<file path="src/rtl/spi_cmd_dispatcher.sv">
`default_nettype none
// ============================================================================
//  Module      : spi_cmd_dispatcher
//  Description : Turns a stream of SPI bytes into register-bus transactions.
//                The first byte of a frame is a command (rw, select, start
//                address); later bytes are write data, or dummy bytes that
//                pace a prefetching read burst. Sticky error flags report
//                byte overflow, bus timeout and bad peripheral select.
//  Revision    : 1.0  initial release
// ============================================================================
module spi_cmd_dispatcher #(
   parameter int NUM_PERIPH = 4,
   parameter int TIMEOUT    = 255
) (
   input  logic                  clk,
   input  logic                  iRST_n,
   input  logic                  iFRAME_ACTIVE,
   input  logic                  iBYTE_VALID,
   input  logic [7:0]            iBYTE,
   output logic [7:0]            oTX_BYTE,
   output logic                  oTX_LOAD,
   output logic [NUM_PERIPH-1:0] oBUS_SEL,
   output logic [2:0]            oBUS_ADDR,
   output logic [7:0]            oBUS_WDATA,
   output logic                  oBUS_WR,
   output logic                  oBUS_RD,
   input  logic                  iBUS_ACK,
   input  logic [7:0]            iBUS_RDATA,
   output logic                  oBUSY,
   output logic                  oERR_OVF,
   output logic                  oERR_TIMEOUT,
   output logic                  oERR_BADSEL
);

   typedef enum logic [2:0] {
      IDLE     = 3'd0,
      CMD      = 3'd1,
      WR_WAIT  = 3'd2,
      WR_REQ   = 3'd3,
      RD_REQ   = 3'd4,
      RD_WAIT  = 3'd5,
      DRAIN    = 3'd6
   } state_t;

   // Last wait-counter value at which an ack is still accepted.
   localparam logic [7:0] C_WAIT_LAST   = 8'(TIMEOUT - 1);
   localparam logic [4:0] C_NUM_PERIPH  = 5'(NUM_PERIPH);

   state_t                  state_q, state_d;
   logic [7:0]              wait_q, wait_d;
   logic                    frame_lost_q, frame_lost_d;
   logic [7:0]              tx_byte_q, tx_byte_d;
   logic                    tx_load_q, tx_load_d;
   logic [NUM_PERIPH-1:0]   bus_sel_q, bus_sel_d;
   logic [2:0]              bus_addr_q, bus_addr_d;
   logic [7:0]              bus_wdata_q, bus_wdata_d;
   logic                    bus_wr_q, bus_wr_d;
   logic                    bus_rd_q, bus_rd_d;
   logic                    busy_q, busy_d;
   logic                    err_ovf_q, err_ovf_d;
   logic                    err_to_q, err_to_d;
   logic                    err_bad_q, err_bad_d;

   logic [3:0]              w_cmd_sel;
   logic                    w_cmd_bad;
   logic                    w_lost;

   assign w_cmd_sel = iBYTE[6:3];
   assign w_cmd_bad = ({1'b0, w_cmd_sel} >= C_NUM_PERIPH);
   // A frame counts as lost if slave-select dropped at any point while the
   // current request was outstanding, even if it has since returned.
   assign w_lost    = frame_lost_q | ~iFRAME_ACTIVE;

   // Next-state and next-output decode for the dispatcher.
   always_comb begin
      state_d      = state_q;
      wait_d       = wait_q;
      frame_lost_d = frame_lost_q;
      tx_byte_d    = tx_byte_q;
      tx_load_d    = 1'b0;
      bus_sel_d    = bus_sel_q;
      bus_addr_d   = bus_addr_q;
      bus_wdata_d  = bus_wdata_q;
      bus_wr_d     = bus_wr_q;
      bus_rd_d     = bus_rd_q;
      err_ovf_d    = err_ovf_q;
      err_to_d     = err_to_q;
      err_bad_d    = err_bad_q;

      case (state_q)
         IDLE: begin
            if (iFRAME_ACTIVE) begin
               state_d   = CMD;
               err_ovf_d = 1'b0;
               err_to_d  = 1'b0;
               err_bad_d = 1'b0;
            end
         end

         CMD: begin
            if (!iFRAME_ACTIVE) begin
               state_d = IDLE;
            end else if (iBYTE_VALID) begin
               if (w_cmd_bad) begin
                  err_bad_d = 1'b1;
                  state_d   = DRAIN;
               end else begin
                  bus_sel_d  = NUM_PERIPH'(1'b1) << w_cmd_sel;
                  bus_addr_d = iBYTE[2:0];
                  if (iBYTE[7]) begin
                     state_d = WR_WAIT;
                  end else begin
                     state_d      = RD_REQ;
                     bus_rd_d     = 1'b1;
                     wait_d       = 8'd0;
                     frame_lost_d = 1'b0;
                  end
               end
            end
         end

         WR_WAIT: begin
            if (!iFRAME_ACTIVE) begin
               state_d = IDLE;
            end else if (iBYTE_VALID) begin
               state_d      = WR_REQ;
               bus_wdata_d  = iBYTE;
               bus_wr_d     = 1'b1;
               wait_d       = 8'd0;
               frame_lost_d = 1'b0;
            end
         end

         WR_REQ, RD_REQ: begin
            frame_lost_d = w_lost;
            // A byte arriving while the bus is busy is lost; the request
            // itself carries on unaffected.
            if (iBYTE_VALID) begin
               err_ovf_d = 1'b1;
            end
            if (iBUS_ACK) begin
               bus_wr_d   = 1'b0;
               bus_rd_d   = 1'b0;
               bus_addr_d = bus_addr_q + 3'd1;
               if (w_lost) begin
                  state_d = IDLE;
               end else if (state_q == RD_REQ) begin
                  tx_byte_d = iBUS_RDATA;
                  tx_load_d = 1'b1;
                  state_d   = RD_WAIT;
               end else begin
                  state_d = WR_WAIT;
               end
            end else if (wait_q == C_WAIT_LAST) begin
               bus_wr_d = 1'b0;
               bus_rd_d = 1'b0;
               err_to_d = 1'b1;
               state_d  = DRAIN;
            end else begin
               wait_d = wait_q + 8'd1;
            end
         end

         RD_WAIT: begin
            if (!iFRAME_ACTIVE) begin
               state_d = IDLE;
            end else if (iBYTE_VALID) begin
               state_d      = RD_REQ;
               bus_rd_d     = 1'b1;
               wait_d       = 8'd0;
               frame_lost_d = 1'b0;
            end
         end

         DRAIN: begin
            if (!iFRAME_ACTIVE) begin
               state_d = IDLE;
            end
         end

         default: begin
            state_d  = IDLE;
            bus_wr_d = 1'b0;
            bus_rd_d = 1'b0;
         end
      endcase

      busy_d = (state_d != IDLE);
   end

   // State and registered outputs; reset wins over any pending request.
   always_ff @(posedge clk) begin
      if (!iRST_n) begin
         state_q      <= IDLE;
         wait_q       <= 8'd0;
         frame_lost_q <= 1'b0;
         tx_byte_q    <= 8'd0;
         tx_load_q    <= 1'b0;
         bus_sel_q    <= '0;
         bus_addr_q   <= 3'd0;
         bus_wdata_q  <= 8'd0;
         bus_wr_q     <= 1'b0;
         bus_rd_q     <= 1'b0;
         busy_q       <= 1'b0;
         err_ovf_q    <= 1'b0;
         err_to_q     <= 1'b0;
         err_bad_q    <= 1'b0;
      end else begin
         state_q      <= state_d;
         wait_q       <= wait_d;
         frame_lost_q <= frame_lost_d;
         tx_byte_q    <= tx_byte_d;
         tx_load_q    <= tx_load_d;
         bus_sel_q    <= bus_sel_d;
         bus_addr_q   <= bus_addr_d;
         bus_wdata_q  <= bus_wdata_d;
         bus_wr_q     <= bus_wr_d;
         bus_rd_q     <= bus_rd_d;
         busy_q       <= busy_d;
         err_ovf_q    <= err_ovf_d;
         err_to_q     <= err_to_d;
         err_bad_q    <= err_bad_d;
      end
   end

   assign oTX_BYTE     = tx_byte_q;
   assign oTX_LOAD     = tx_load_q;
   assign oBUS_SEL     = bus_sel_q;
   assign oBUS_ADDR    = bus_addr_q;
   assign oBUS_WDATA   = bus_wdata_q;
   assign oBUS_WR      = bus_wr_q;
   assign oBUS_RD      = bus_rd_q;
   assign oBUSY        = busy_q;
   assign oERR_OVF     = err_ovf_q;
   assign oERR_TIMEOUT = err_to_q;
   assign oERR_BADSEL  = err_bad_q;

endmodule
`default_nettype wire

</file>
<file path="config.mk">
export PLATFORM = ihp-sg13g2
export DESIGN_NAME = spi_cmd_dispatcher
export DESIGN_NICKNAME = d
export VERILOG_FILES = /design/src/rtl/spi_cmd_dispatcher.sv
export SDC_FILE = /design/constraint.sdc
export NUM_CORES = 1
export LEC_CHECK = 0
export BUFFER_PORTS_ARGS = -buffer_cell sg13g2_buf_1
export CAP_MARGIN = 15
export CORE_MARGIN = 17
export CORE_UTILIZATION = 41
export DETAILED_ROUTE_END_ITERATION = 16
export MAX_ROUTING_LAYER = Metal4
export PLACE_DENSITY = 0.67
export SLEW_MARGIN = 25
export SYNTH_ARGS = -nofsm -noshare
export SYNTH_HDL_FRONTEND = slang
export SYNTH_SLANG_ARGS = --single-unit
</file>
<file path="constraint.sdc">
create_clock -name clk -period 1.6 [get_ports clk]
set_input_delay 0.32 -clock clk [delete_from_list [all_inputs] [get_ports clk]]
set_output_delay 0.32 -clock clk [all_outputs]
set_load 0.1 [all_outputs]
</file>
<file path="ihp-sg13g2_excerpts/config.mk">
# Some lines of ihp-sg13g2/config.mk
# A value set with ?= is a default, which the design's own settings replace.
export DONT_USE_CELLS += \
sg13g2_lgcp_1 \
sg13g2_sighold \
sg13g2_slgcp_1 \
sg13g2_dfrbp_2
export CORE_MARGIN ?= 17.5
export PLACE_DENSITY ?= 0.65
export MIN_ROUTING_LAYER    ?= Metal2
export MAX_ROUTING_LAYER    ?= Metal5
</file>
<file path="ihp-sg13g2_excerpts/tech.lef">
# Some lines of ihp-sg13g2/lef/sg13g2_tech.lef
LAYER Metal2
  TYPE ROUTING ;
  DIRECTION VERTICAL ;
  PITCH 0.48 ;
  WIDTH 0.20 ;
END Metal2
LAYER Metal3
  TYPE ROUTING ;
  DIRECTION HORIZONTAL ;
  PITCH 0.42 ;
  WIDTH 0.20 ;
END Metal3
LAYER Metal4
  TYPE ROUTING ;
  DIRECTION VERTICAL ;
  PITCH 0.48 ;
  WIDTH 0.20 ;
END Metal4
LAYER Metal5
  TYPE ROUTING ;
  DIRECTION HORIZONTAL ;
  PITCH 0.42 ;
  WIDTH 0.20 ;
END Metal5
# Some lines of ihp-sg13g2/lef/sg13g2_stdcell.lef
SITE CoreSite
  CLASS CORE ;
  SIZE 0.48 BY 3.78 ;
END CoreSite
</file>
<file path="ihp-sg13g2_excerpts/setRC.tcl">
# Some lines of ihp-sg13g2/setRC.tcl
# kohm/um and pF/um, for estimates until the routed wires are extracted.
set_layer_rc -layer Metal2 -resistance 2.53519E-03 -capacitance 1.69121E-04
set_layer_rc -layer Metal3 -resistance 1.54329E-03 -capacitance 1.82832E-04
set_layer_rc -layer Metal4 -resistance 6.31424E-04 -capacitance 1.66454E-04
set_layer_rc -layer Metal5 -resistance 6.84051E-04 -capacitance 8.57431E-05
set_wire_rc -signal -resistance 2.07259E-03 -capacitance 1.73072E-04
set_wire_rc -clock -resistance 2.48603E-03 -capacitance 1.44812E-04
</file>
<file path="ihp-sg13g2_excerpts/cells.lib">
/* Parts of the Liberty data used for synthesis and timing (excerpt, values as in the source).
   Cells: for some kinds of gate, the type with the most instances after synthesis of the first run.
   It also covers part of the worst setup path after synthesis of the first run. Some of that path's
   arcs have their delay table, with only the index points near the path's slews and loads. Of an
   arc's conditions, only those that set its delay on the path are kept. Further tables are
   examples, with their first few index points only. Everything else is left out. */
/* ihp-sg13g2/lib/sg13g2_stdcell_typ_1p20V_25C.lib */
library (sg13g2_stdcell_typ_1p20V_25C) {
  delay_model : table_lookup;
  capacitive_load_unit (1,pf);
  leakage_power_unit : "1pW";
  time_unit : "1ns";
  voltage_unit : "1V";
  nom_temperature : 25;
  nom_voltage : 1.2;
  operating_conditions (sg13g2_stdcell_typ_1p20V_25C) {
    process : 1;
    temperature : 25;
    voltage : 1.2;
  }
  power_lut_template (POWER_7x7ds1) {
    variable_1 : input_transition_time;
    variable_2 : total_output_net_capacitance;
  }
  lu_table_template (TIMING_DELAY_7x7ds1) {
    variable_1 : input_net_transition;
    variable_2 : total_output_net_capacitance;
  }
  power_lut_template (passive_POWER_7x1ds1) {
    variable_1 : input_transition_time;
  }
  cell (sg13g2_a21oi_1) {
    area : 9.072;
    cell_leakage_power : 114.477;
    pin (Y) {
      direction : "output";
      function : "!((A1*A2)+B1)";
      internal_power () {
        related_pin : "B1";
        rise_power (POWER_7x7ds1) {
          index_1 ("0.0186, 0.0966, 0.174");
          index_2 ("0.001, 0.0234");
          values ( \
            "0.00220478, 0.00264468", \
            "0.00214634, 0.00240001", \
            "0.00229774, 0.00232475" \
          );
        }
      }
    }
    pin (A1) {
      direction : "input";
      capacitance : 0.00301392;
    }
    pin (A2) {
      direction : "input";
      capacitance : 0.00304949;
    }
    pin (B1) {
      direction : "input";
      capacitance : 0.00287829;
    }
  }
  cell (sg13g2_a22oi_1) {
    area : 10.8486;
    pin (Y) {
      direction : "output";
      function : "!((A1*A2)+(B1*B2))";
      timing () {
        related_pin : "B1";
        timing_sense : negative_unate;
        timing_type : combinational;
        when : "(A1 * !A2)";
        cell_rise (TIMING_DELAY_7x7ds1) {
          index_1 ("0.0966, 0.174, 0.3294");
          index_2 ("0.001, 0.0234");
          values ( \
            "0.0875936, 0.225227", \
            "0.108453, 0.259634", \
            "0.1374, 0.321113" \
          );
        }
      }
    }
    pin (A1) {
      direction : "input";
      capacitance : 0.00310361;
    }
    pin (A2) {
      direction : "input";
      capacitance : 0.00309569;
    }
    pin (B1) {
      direction : "input";
      capacitance : 0.00303787;
    }
    pin (B2) {
      direction : "input";
      capacitance : 0.00301539;
    }
  }
  cell (sg13g2_dfrbpq_1) {
    area : 48.9888;
    cell_leakage_power : 510.516;
    pin (Q) {
      direction : "output";
      function : "IQ";
    }
    pin (CLK) {
      direction : "input";
      capacitance : 0.00276968;
      internal_power () {
        rise_power (passive_POWER_7x1ds1) {
          index_1 ("0.0186, 0.0966, 0.174");
          values ( \
            "0.0110468, 0.0106605, 0.0106869" \
          );
        }
      }
    }
    pin (D) {
      direction : "input";
      capacitance : 0.00141962;
    }
    pin (RESET_B) {
      direction : "input";
      capacitance : 0.00508666;
    }
    ff (IQ,IQN) {
      clear : "RESET_B'";
      clocked_on : "CLK";
      next_state : "D";
    }
  }
  cell (sg13g2_mux2_1) {
    area : 18.144;
    pin (X) {
      direction : "output";
      function : "(!S*A0)+(S*A1)";
      timing () {
        related_pin : "S";
        timing_sense : negative_unate;
        timing_type : combinational;
        when : "(A0 * !A1)";
        cell_fall (TIMING_DELAY_7x7ds1) {
          index_1 ("0.0966, 0.174, 0.3294");
          index_2 ("0.001, 0.0234, 0.039");
          values ( \
            "0.171992, 0.237997, 0.274246", \
            "0.193266, 0.259153, 0.295551", \
            "0.223782, 0.289763, 0.326061" \
          );
        }
      }
    }
    pin (A0) {
      direction : "input";
      capacitance : 0.00278055;
    }
    pin (A1) {
      direction : "input";
      capacitance : 0.00288461;
    }
    pin (S) {
      direction : "input";
      capacitance : 0.00505031;
    }
  }
  cell (sg13g2_nand2_1) {
    area : 7.2576;
    cell_leakage_power : 81.2456;
    pin (Y) {
      direction : "output";
      function : "!(A*B)";
    }
    pin (A) {
      direction : "input";
      capacitance : 0.00288593;
    }
    pin (B) {
      direction : "input";
      capacitance : 0.00297812;
    }
  }
  cell (sg13g2_nand2_2) {
    area : 10.8864;
    pin (Y) {
      direction : "output";
      function : "!(A*B)";
      timing () {
        related_pin : "B";
        timing_sense : negative_unate;
        timing_type : combinational;
        cell_fall (TIMING_DELAY_7x7ds1) {
          index_1 ("0.0186, 0.0966, 0.174, 0.3294");
          index_2 ("0.001, 0.0468");
          values ( \
            "0.0335398, 0.133185", \
            "0.0573555, 0.170153", \
            "0.0707263, 0.201703", \
            "0.0874377, 0.253501" \
          );
        }
      }
    }
    pin (A) {
      direction : "input";
      capacitance : 0.00559162;
    }
    pin (B) {
      direction : "input";
      capacitance : 0.00571313;
    }
  }
  cell (sg13g2_nor2b_1) {
    area : 9.072;
    cell_leakage_power : 130.258;
    pin (Y) {
      direction : "output";
      function : "!(A+!B_N)";
    }
    pin (A) {
      direction : "input";
      capacitance : 0.00292348;
    }
    pin (B_N) {
      direction : "input";
      capacitance : 0.00226593;
    }
  }
  cell (sg13g2_nor4_1) {
    area : 10.8864;
    pin (Y) {
      direction : "output";
      function : "!(A+B+C+D)";
      timing () {
        related_pin : "A";
        timing_sense : negative_unate;
        timing_type : combinational;
        cell_rise (TIMING_DELAY_7x7ds1) {
          index_1 ("0.0186, 0.0966");
          index_2 ("0.001, 0.0234, 0.039");
          values ( \
            "0.11587, 0.382602, 0.56597", \
            "0.141161, 0.408673, 0.592505" \
          );
        }
      }
    }
    pin (A) {
      direction : "input";
      capacitance : 0.00298675;
    }
    pin (B) {
      direction : "input";
      capacitance : 0.003003;
    }
    pin (C) {
      direction : "input";
      capacitance : 0.00297233;
    }
    pin (D) {
      direction : "input";
      capacitance : 0.00283259;
    }
  }
  cell (sg13g2_o21ai_1) {
    area : 9.072;
    cell_leakage_power : 126.64;
    pin (Y) {
      direction : "output";
      function : "!((A1+A2)*B1)";
    }
    pin (A1) {
      direction : "input";
      capacitance : 0.00337155;
    }
    pin (A2) {
      direction : "input";
      capacitance : 0.0033406;
    }
    pin (B1) {
      direction : "input";
      capacitance : 0.00320963;
    }
  }
}
</file>
* The excerpt's cells in the synthesized netlist of the first run
** Instances and area
- dfrbpq_1 :: count 42, area of all instances 2057.5 um2
- a21oi_1 :: count 35, area of all instances 317.5 um2
- nand2_1 :: count 31, area of all instances 225.0 um2
- o21ai_1 :: count 15, area of all instances 136.1 um2
- nor2b_1 :: count 13, area of all instances 117.9 um2
- nor4_1 :: count 6, area of all instances 65.3 um2
- mux2_1 :: count 4, area of all instances 72.6 um2
- a22oi_1 :: count 4, area of all instances 43.4 um2
- nand2_2 :: count 2, area of all instances 21.8 um2
- other types (21) :: count 107, area of all instances 1010.6 um2
- total :: count 259, area of all instances 4067.7 um2

* Worst setup path after synthesis of the first run, arc by arc
No wires, ideal clock.
** Start of the path
- Path type :: input to register
- Arrival at the input port :: 0.3200 ns
** Arcs
- nand2_1 :: arc B->Y, transitions rise->fall, input transition 0.0000 ns, load capacitance 0.0234 pF, cell delay 0.1192 ns, output arrival 0.4392 ns
- a22oi_1 :: arc B1->Y, transitions fall->rise, input transition 0.1388 ns, load capacitance 0.0060 pF, cell delay 0.1310 ns, output arrival 0.5702 ns
- nand2_2 :: arc B->Y, transitions rise->fall, input transition 0.1059 ns, load capacitance 0.0238 pF, cell delay 0.1161 ns, output arrival 0.6863 ns
- nor4_1 :: arc A->Y, transitions fall->rise, input transition 0.0912 ns, load capacitance 0.0051 pF, cell delay 0.1883 ns, output arrival 0.8746 ns
- mux2_1 :: arc S->X, transitions rise->fall, input transition 0.1514 ns, load capacitance 0.0014 pF, cell delay 0.1883 ns, output arrival 1.0630 ns
** At the end point
- Arrival :: 1.0630 ns
- Required time :: 1.4783 ns
- Slack :: 0.4154 ns

==> impl_metrics.toml, run 1 <==
[die]
die_area_sq_um = 17900
fp.dieW_um = 134
tapCellCount = 0
die_y_um = 134
initial_utilization = 0.435
core_area_sq_um = 9340
io_pins = 51
fp-row-count = 25

[setup_path]
slowest_delay_ns = 0.28
cp.arrival_ns = 1.49
cp-start-kind = "flip-flop"
regToRegSetupSlack_ns = 0.22
crit_required_ns = 1.71
cp_slowest_cell = "dfrbpq_1"
critical_path_class = "reg2reg"
endpoint_kind = "flip-flop"
cpMostUsedCell = "buf_1"
cp_cell_sequence = "buf_1 > nand2b_1 > nor2_1 > a221oi_1 > buf_1 > buf_1 > nor2b_1 > mux2_1"
cpLargestDelayFamily = "buffers and inverters"
path_buf_inv = 3
crit_fanout = 8

[route]
drt_wl_total_um = 8090
first_pass_iters = 4
drc_errors = 0
drt-wirelength-per-cell_um = 21.6
drtIter0Drc = 154
vias_per_cell = 5.41
vias = 2030
antenna_left = 0

[final_layout]
layout-drive-gt1-share = 0.0373
area_growth_pct = 21.5
diodes = 0
stdcell_count = 375
post-route-cell-area_sq_um = 4940
nNetsFinal = 392

[synth]
synth_top_cell_by_area = "dfrbpq_1"
yosys_most_used_dff = "dfrbpq_1"
synth_top_area_share = 0.506
synth_warnings = 1
synthCells = 259
ys_top_cells_by_area = "dfrbpq_1 51%, a21oi_1 7.8%, nand2_1 5.5%"
synth.distinct_cells = 30
synthMostInstantiatedCell = "dfrbpq_1"
synth_area_per_cell_sq_um = 15.7
synth_area_sq_um = 4070
synth_commonest_cells = "42 x dfrbpq_1, 35 x a21oi_1, 31 x nand2_1, 18 x nand2b_1, 15 x o21ai_1"
ys_seq_area_frac = 0.506
synth-seq-cells = 42

[sta]
worstMarginPinSlew_ns = 0.547
hold_violations = 0
final_max_slew_viol_count = 0
min_period_over_period = 0.864
clock_skew_ns = 0.0113
period_minus_slack_ns = 1.38
fanout_violations = 0
fin_ws_ns = 0.217
finalSetupViolations = 0
hold_ws_ns = 0.258
rsz0062_at_grt = "false"
slew_headroom = 0.782
fin_setup_tns_ns = 0
max_freq_mhz = 723

[placement]
port_buffers = 50
dpl.hpwl_um = 6420
gp_congestion = 0.621
placed_area_sq_um = 4780
place_ws_ns = 0.141
dpl.cell_count = 360

[global_routing]
antenna_found_initial = 0
grt_overflow = 0
grt_pass1_wl_um = 12800
grt_start_max_net_pins = 9
grt_usage = 0.0892
grt_pass1_vias = 2131

[clocking]
cts_max_level = 3
clkTransAtPathRegs_ns = 0.04
numCtsBuffers = 9
cts_root_buf = "buf_4"
clock_path_buffers = 2
clock_latency_ns = 0.23
clock-sinks = 42
ctsHoldBuffers = 0
cts_resized = 0
cts_setup_buffers = 0
tritoncts = "built"

[power_and_ir_drop]
p_leak_nw = 281
vdd_ir_drop_max_v = 0.00387
power_density_nw_per_um2 = 417

[worst_hold_path]
worstHoldPathType = "in2reg"

[run]
max-cap-violations = 0

[outcome]
status = "complete, no violations"
power by group:
group	switching [mW]	internal, mW
sequential	0.00683	1.43
clock	0.254	0.218
combinational	0.113	0.0396
total	0.373	1.69
tightest hold or removal path, stage by stage:
cell and delay (ns):
buf_1 0.05, nand2_1 0.03, a21oi_1 0.05
flip-flops by register name (all words and copies together) (netlist names), 3 cells and up:
register,cells
oBUS_WDATA,8
state_q,3
oBUS_SEL,4
oBUS_ADDR,3
oTX_BYTE,8
wait_q,8
path summary, 6_finish.rpt:
| check | end | depth (start not counted) | start |
|---|---|---|---|
| max | wait_q[2] | 8 | state_q[1] |
| min | oTX_BYTE[2] | 3 | iBUS_RDATA[2] |
| max reg2reg | wait_q[2] | 8 | state_q[1] |
| min reg2reg | oBUS_SEL[3] | 2 | oBUS_SEL[3] |
cell type report:
| type | count | area, sq um |
|---|---|---|
| Clock buffer | 9 | 131 |
| Clock inverter | 6 | 32.7 |
| Timing Repair Buffer | 72 | 523 |
| Fill cell | 579 | 4400 |
| Inverter | 12 | 65.3 |
| Tie cell | 42 | 305 |
| Multi-Input combinational cell | 192 | 1830 |
| Sequential cell | 42 | 2060 |
layer usage:
layer	wire (um)	track usage
Metal4	227	0.00158
Metal5	0	-
Metal3	3520	0.103
Metal2	4340	0.159
cell families after synthesis:
| logic type | Yosys count | synth area share |
|---|---|---|
| simple gates | 129 | 0.293 |
| compound gates | 59 | 0.140 |
| flops | 42 | 0.506 |
| buf+inv | 24 | 0.0424 |
| mux | 4 | 0.0178 |
| other cells | 1 | 0.00178 |
through the flow:
step / utilization / total power, mW
3_5_place_dp: 0.512 / 1.61
2_1_floorplan: - / 1.56
6_report: 0.529 / 2.06
3_3_place_gp: 0.512 / 1.61
4_1_cts: 0.529 / 2.08
5_1_grt: 0.529 / 2.13
cells in the final DEF, fill, tap and decap left out, drive strengths merged:
master  Yosys  routed
and4        1       1
nand3b      3       3
buf        12      81
nor4        8       8
inv        12      18
tiehi       1      42
a21o        1       1
and3        5       5
nand4       2       2
mux2        4       4
nor2       11      11
nand2      33      33
nor2b      13      13
or4         1       1
nor3       13      13
o21ai      15      15
or2         3       3
a21oi      35      35
nand3       4       4
nand2b     19      19
a22oi       4       4
a221oi      4       4
dfrbpq     42      42
or3         2       2
and2       11      11
(Power assumes the default switching activity.)
==> run 2, diff against run 1 <==
--- a/config.mk
+++ b/config.mk
@@ -7,11 +7,13 @@
 export LEC_CHECK = 0
 export BUFFER_PORTS_ARGS = -buffer_cell sg13g2_buf_1
 export CAP_MARGIN = 15
+export CELL_PAD_IN_SITES_DETAIL_PLACEMENT = 0
+export CELL_PAD_IN_SITES_GLOBAL_PLACEMENT = 2
 export CORE_MARGIN = 17
-export CORE_UTILIZATION = 41
+export CORE_UTILIZATION = 35
 export DETAILED_ROUTE_END_ITERATION = 16
 export MAX_ROUTING_LAYER = Metal4
-export PLACE_DENSITY = 0.67
+export PLACE_DENSITY = 0.84
 export SLEW_MARGIN = 25
 export SYNTH_ARGS = -nofsm -noshare
 export SYNTH_HDL_FRONTEND = slang
==> impl_metrics.toml, run 2 (synthesis results as in run 1) <==
[outcome]
status = "complete, no violations"

[setup_path]
worstSetupEndpoint = "oTX_BYTE[6]"
cpLargestDelayFamily = "simple AND/OR/NAND/NOR gates"
regToRegSetupSlack_ns = 0.27
cp.arrival_ns = 1.44
cp_cell_sequence = "buf_1 > nand2_1 > nor4_2 > buf_1 > nand2b_1 > a21oi_1"
crit_required_ns = 1.71
slowest_delay_ns = 0.28
critical_path_class = "reg2reg"
path_buf_inv = 2
crit_path_start = "state_q[2]"
r2r-start = "state_q[2]"
crit_fanout = 8
cp_slowest_cell = "dfrbpq_1"
r2r-end = "oTX_BYTE[6]"
path_depth = 6
cpMostUsedCell = "buf_1"
rr_worst_depth = 6
endpoint_kind = "flip-flop"
cp-start-kind = "flip-flop"

[global_routing]
grt_start_max_net_pins = 9
grt_pass1_vias = 2175
grt_usage = 0.0820
grt_overflow = 0
grt_pass1_wl_um = 13200
antenna_found_initial = 0

[sta]
finalSetupViolations = 0
fin_setup_tns_ns = 0
slew_headroom = 0.827
fin_ws_ns = 0.266
fanout_violations = 0
period_minus_slack_ns = 1.33
rsz0062_at_grt = "false"
worstMarginPinSlew_ns = 0.433
hold_violations = 0
clock_skew_ns = 0.00394
max_freq_mhz = 750
final_max_slew_viol_count = 0
min_period_over_period = 0.834

[clocking]
numCtsBuffers = 9
clock_latency_ns = 0.23
clock_path_buffers = 2
ctsHoldBuffers = 0
cts_root_buf = "buf_4"
cts_setup_buffers = 0
clkTransAtPathRegs_ns = 0.05
cts_resized = 0
tritoncts = "built"
cts_max_level = 3
clock-sinks = 42

[route]
metal4_length_um = 32
drtIter0Drc = 95
wl_metal2_um = 4470
top_layer = "Metal4"
antenna_left = 0
drc_errors = 0
vias = 1997
drt-wirelength-per-cell_um = 21.3
vias_per_cell = 5.28
route.metal3.wl_um = 3540
first_pass_iters = 4
drt_wl_total_um = 8050

[placement]
dpl.hpwl_um = 6380
gp_congestion = 0.623
port_buffers = 50
dpl.cell_count = 363
place_ws_ns = 0.155

[final_layout]
final_cell_mix = "75 x buf_1, 42 x dfrbpq_1, 42 x tiehi, 35 x a21oi_1, 31 x nand2_1"
layout_commonest_cell = "buf_1"
num-fill-cells = 735
diodes = 0
area_growth_pct = 22.1
nNetsFinal = 395
layout-drive-gt1-share = 0.0370
stdcell_count = 378

[power_and_ir_drop]
seqPwrFrac = 0.699
p_clk_frac = 0.226
vdd_ir_drop_max_v = 0.00455
switching_share = 0.178
power_density_nw_per_um2 = 415
p_switching_uw = 367
p_leak_nw = 409
p_int_mw = 1.69
combPwrFrac = 0.075

[die]
fp.dieW_um = 142
tapCellCount = 0
core_area_sq_um = 11400
die_area_sq_um = 20100
fp-row-count = 28
initial_utilization = 0.357
die_y_um = 142
io_pins = 51

[run]
max-cap-violations = 0

[worst_hold_path]
worstHoldPathType = "in2reg"
-- run 2: how the worst min path moves through the flow --
stage	from	end	slack, ns	cells past startpoint
2_1_floorplan	wait_q[7]	wait_q[7]	0.26	1
3_3_place_gp	oERR_OVF	oERR_OVF	0.27	2
3_5_place_dp	oERR_OVF	oERR_OVF	0.27	2
4_1_cts	iBUS_RDATA[7]	oTX_BYTE[7]	0.24	3
5_1_grt	iBUS_RDATA[2]	oTX_BYTE[2]	0.23	3
6_report	iBUS_RDATA[3]	oTX_BYTE[3]	0.25	3
-- run 2: worst reg2reg max path: stages, from the launching register on --
cell and delay (ns):
dfrbpq_1 0.28, buf_1 0.18, nand2_1 0.11, nor4_2 0.28, buf_1 0.21, nand2b_1 0.10
a21oi_1 0.06
-- run 2: layout make-up --
class | count | area (sq um) | share of cell area
repair buffers | 75 | 544 | 0.110
flip-flops and latches | 42 | 2060 | 0.414
clock inverters | 6 | 32.7 | 0.00658
tie cells | 42 | 305 | 0.0614
clock buffers | 9 | 131 | 0.0263
inverters | 12 | 65.3 | 0.0132
multi-input cells | 192 | 1830 | 0.369
-- run 2: per-stage QoR --
step / utilization / power [mW] / hold WS, ns / area, sq um
finish: 0.436 / 2.06 / 0.253 / 4970
global route: 0.436 / 2.15 / 0.231 / 4970
CTS: 0.436 / 2.08 / 0.242 / 4970
detailed placement: 0.422 / 1.61 / 0.274 / 4800
global placement: 0.422 / 1.61 / 0.270 / 4800
floorplan: - / 1.56 / 0.258 / 4370
-- run 2: per-layer routing --
| metal | vias up | global-route usage |
|---|---|---|
| Metal4 | 0 | 0 |
| Metal2 | 867 | 0.149 |
| Metal3 | 12 | 0.0933 |
| Metal1 | 1118 | - |
| Metal5 | - | - |
-- run 2: power by group through the flow --
stage	registers (mW)	logic, mW	clock network, mW
6_report	1.44	0.154	0.465
3_3_place_gp	1.46	0.153	0
3_5_place_dp	1.46	0.153	0
2_1_floorplan	1.49	0.0707	0
5_1_grt	1.44	0.172	0.538
4_1_cts	1.44	0.154	0.493
==> run 3, diff against run 2 <==
--- a/config.mk
+++ b/config.mk
@@ -10,10 +10,10 @@
 export CELL_PAD_IN_SITES_DETAIL_PLACEMENT = 0
 export CELL_PAD_IN_SITES_GLOBAL_PLACEMENT = 2
 export CORE_MARGIN = 17
-export CORE_UTILIZATION = 35
+export CORE_UTILIZATION = 32
 export DETAILED_ROUTE_END_ITERATION = 16
 export MAX_ROUTING_LAYER = Metal4
-export PLACE_DENSITY = 0.84
+export PLACE_DENSITY = 0.81
 export SLEW_MARGIN = 25
 export SYNTH_ARGS = -nofsm -noshare
 export SYNTH_HDL_FRONTEND = slang
==> constraint.sdc (replaced) <==
create_clock -name clk -period 1.2 [get_ports clk]
set_input_delay 0.24 -clock clk [delete_from_list [all_inputs] [get_ports clk]]
set_output_delay 0.24 -clock clk [all_outputs]
set_load 0.1 [all_outputs]
==> impl_metrics.toml, run 3 (synthesis results as in run 1) <==
[outcome]
status = "complete, no violations"

[setup_path]
critical_path_class = "reg2reg"
crit_required_ns = 1.32
cp_cell_sequence = "buf_2 > nor2b_1 > a22oi_1 > nand2_2 > nor4_1 > mux2_1"
regToRegSetupSlack_ns = 0.08
worstSetupEndpoint = "wait_q[4]"
endpoint_kind = "flip-flop"
crit_fanout = 8
cp.arrival_ns = 1.24
cp-start-kind = "flip-flop"
cp_slowest_cell = "dfrbpq_2"
crit_path_start = "state_q[0]"
slowest_delay_ns = 0.23
r2r-end = "wait_q[4]"
rr_worst_depth = 6
r2r-start = "state_q[0]"

[power_and_ir_drop]
vdd_ir_drop_max_v = 0.00723
p_leak_nw = 443
power_mw = 2.79
power_density_nw_per_um2 = 517

[sta]
hold_violations = 0
min_period_over_period = 0.936
slew_headroom = 0.832
max_freq_mhz = 890
worstMarginPinSlew_ns = 0.420
fanout_violations = 0
clock_skew_ns = 0.00661
finalSetupViolations = 0
fin_setup_tns_ns = 0
final_max_slew_viol_count = 0
period_minus_slack_ns = 1.12

[placement]
dpl.hpwl_um = 6740
port_buffers = 50
gp_congestion = 0.587

[die]
core_area_sq_um = 12300
die_area_sq_um = 21500
die_y_um = 147
io_pins = 51
tapCellCount = 0
fp.dieW_um = 147
initial_utilization = 0.330
fp-row-count = 29

[global_routing]
grt_pass1_vias = 2280
grt_overflow = 0
grt_pass1_wl_um = 14100
grt_usage = 0.0803
antenna_found_initial = 0
grt_start_max_net_pins = 9

[route]
vias_per_cell = 5.28
vias = 2175
antenna_left = 0
drt-wirelength-per-cell_um = 21.4
drtIter0Drc = 135
drt_wl_total_um = 8830
route.metal3.wl_um = 3750
metal4_length_um = 241
drc_errors = 0
wl_metal2_um = 4830
first_pass_iters = 4

[clocking]
clock-sinks = 42
cts_root_buf = "buf_4"
clock_path_buffers = 2
tritoncts = "built"
cts_max_level = 3
clkTransAtPathRegs_ns = 0.05
clock_latency_ns = 0.23
numCtsBuffers = 9

[final_layout]
area_growth_pct = 32.6
diodes = 0
final_cell_mix = "74 x buf_1, 42 x tiehi, 39 x dfrbpq_1, 34 x a21oi_1, 31 x buf_2"
layout_commonest_cell = "buf_1"
nNetsFinal = 429
layout-drive-gt1-share = 0.153

[run]
max-cap-violations = 0

[worst_hold_path]
worstHoldPathType = "in2reg"
## run 3: changes by cell type in the layout (fill, tap and decap cells not counted), sizes merged
| cell | change |
|---|---|
| buf | +34 |
## run 3: worst min-delay path by stage
stage                        from          end  slack, ns  cells past startpoint
finish              iBUS_RDATA[6]  oTX_BYTE[6]       0.18                      3
global route        iBUS_RDATA[0]  oTX_BYTE[0]       0.16                      3
CTS                 iBUS_RDATA[6]  oTX_BYTE[6]       0.16                      3
detailed placement    oERR_BADSEL  oERR_BADSEL       0.28                      2
global placement      oERR_BADSEL  oERR_BADSEL       0.28                      2
floorplan               wait_q[7]    wait_q[7]       0.26                      1
## run 3: critical path: cells and delay by family, from the launching register on
family	cells	cell delay (ns)
compound gates	1	0.11
buf+inv	1	0.12
flops	1	0.23
mux	1	0.20
simple gates	3	0.35
## run 3: repair_timing
item | in CTS | in global routing
endpoints found under the setup margin | 2 | 25
hold buffers | 0 | 0
resized for setup | 2 | 17
pin swaps | 1 | 7
setup buffers | 4 | 7
## run 3: cell type report
cell class                 instances  area, sq um
inverter                          12         65.3
sequential                        42         2060
clock buffer                       9          131
timing repair buffer             109          904
multi-input combinational        192         1890
tie                               42          305
fill                             816         6920
clock inverter                     6         32.7
## run 3: layer usage
metal,vias up,share of wire,GRT usage
Metal2,951,0.55,0.149
Metal3,37,0.42,0.0884
Metal4,0,0.027,0.00107
Metal1,1187,-,-
Metal5,-,0,-
## run 3: through the flow
step                worst slack (ns)  hold WS [ns]  area [sq um]  std cells   util
CTS                           0.0142         0.162          5270        406  0.428
global placement             -0.0544         0.277          5060        387  0.411
finish                        0.0770         0.175          5390        412  0.438
detailed placement           -0.0700         0.277          5060        387  0.411
floorplan                     0.0722         0.258          4370        300      -
global route                -0.00841         0.157          5390        412  0.438
## run 3: report_power, final
part | switching [mW] | internal, mW
registers | 0.00979 | 1.91
clock network | 0.340 | 0.291
logic | 0.160 | 0.0762
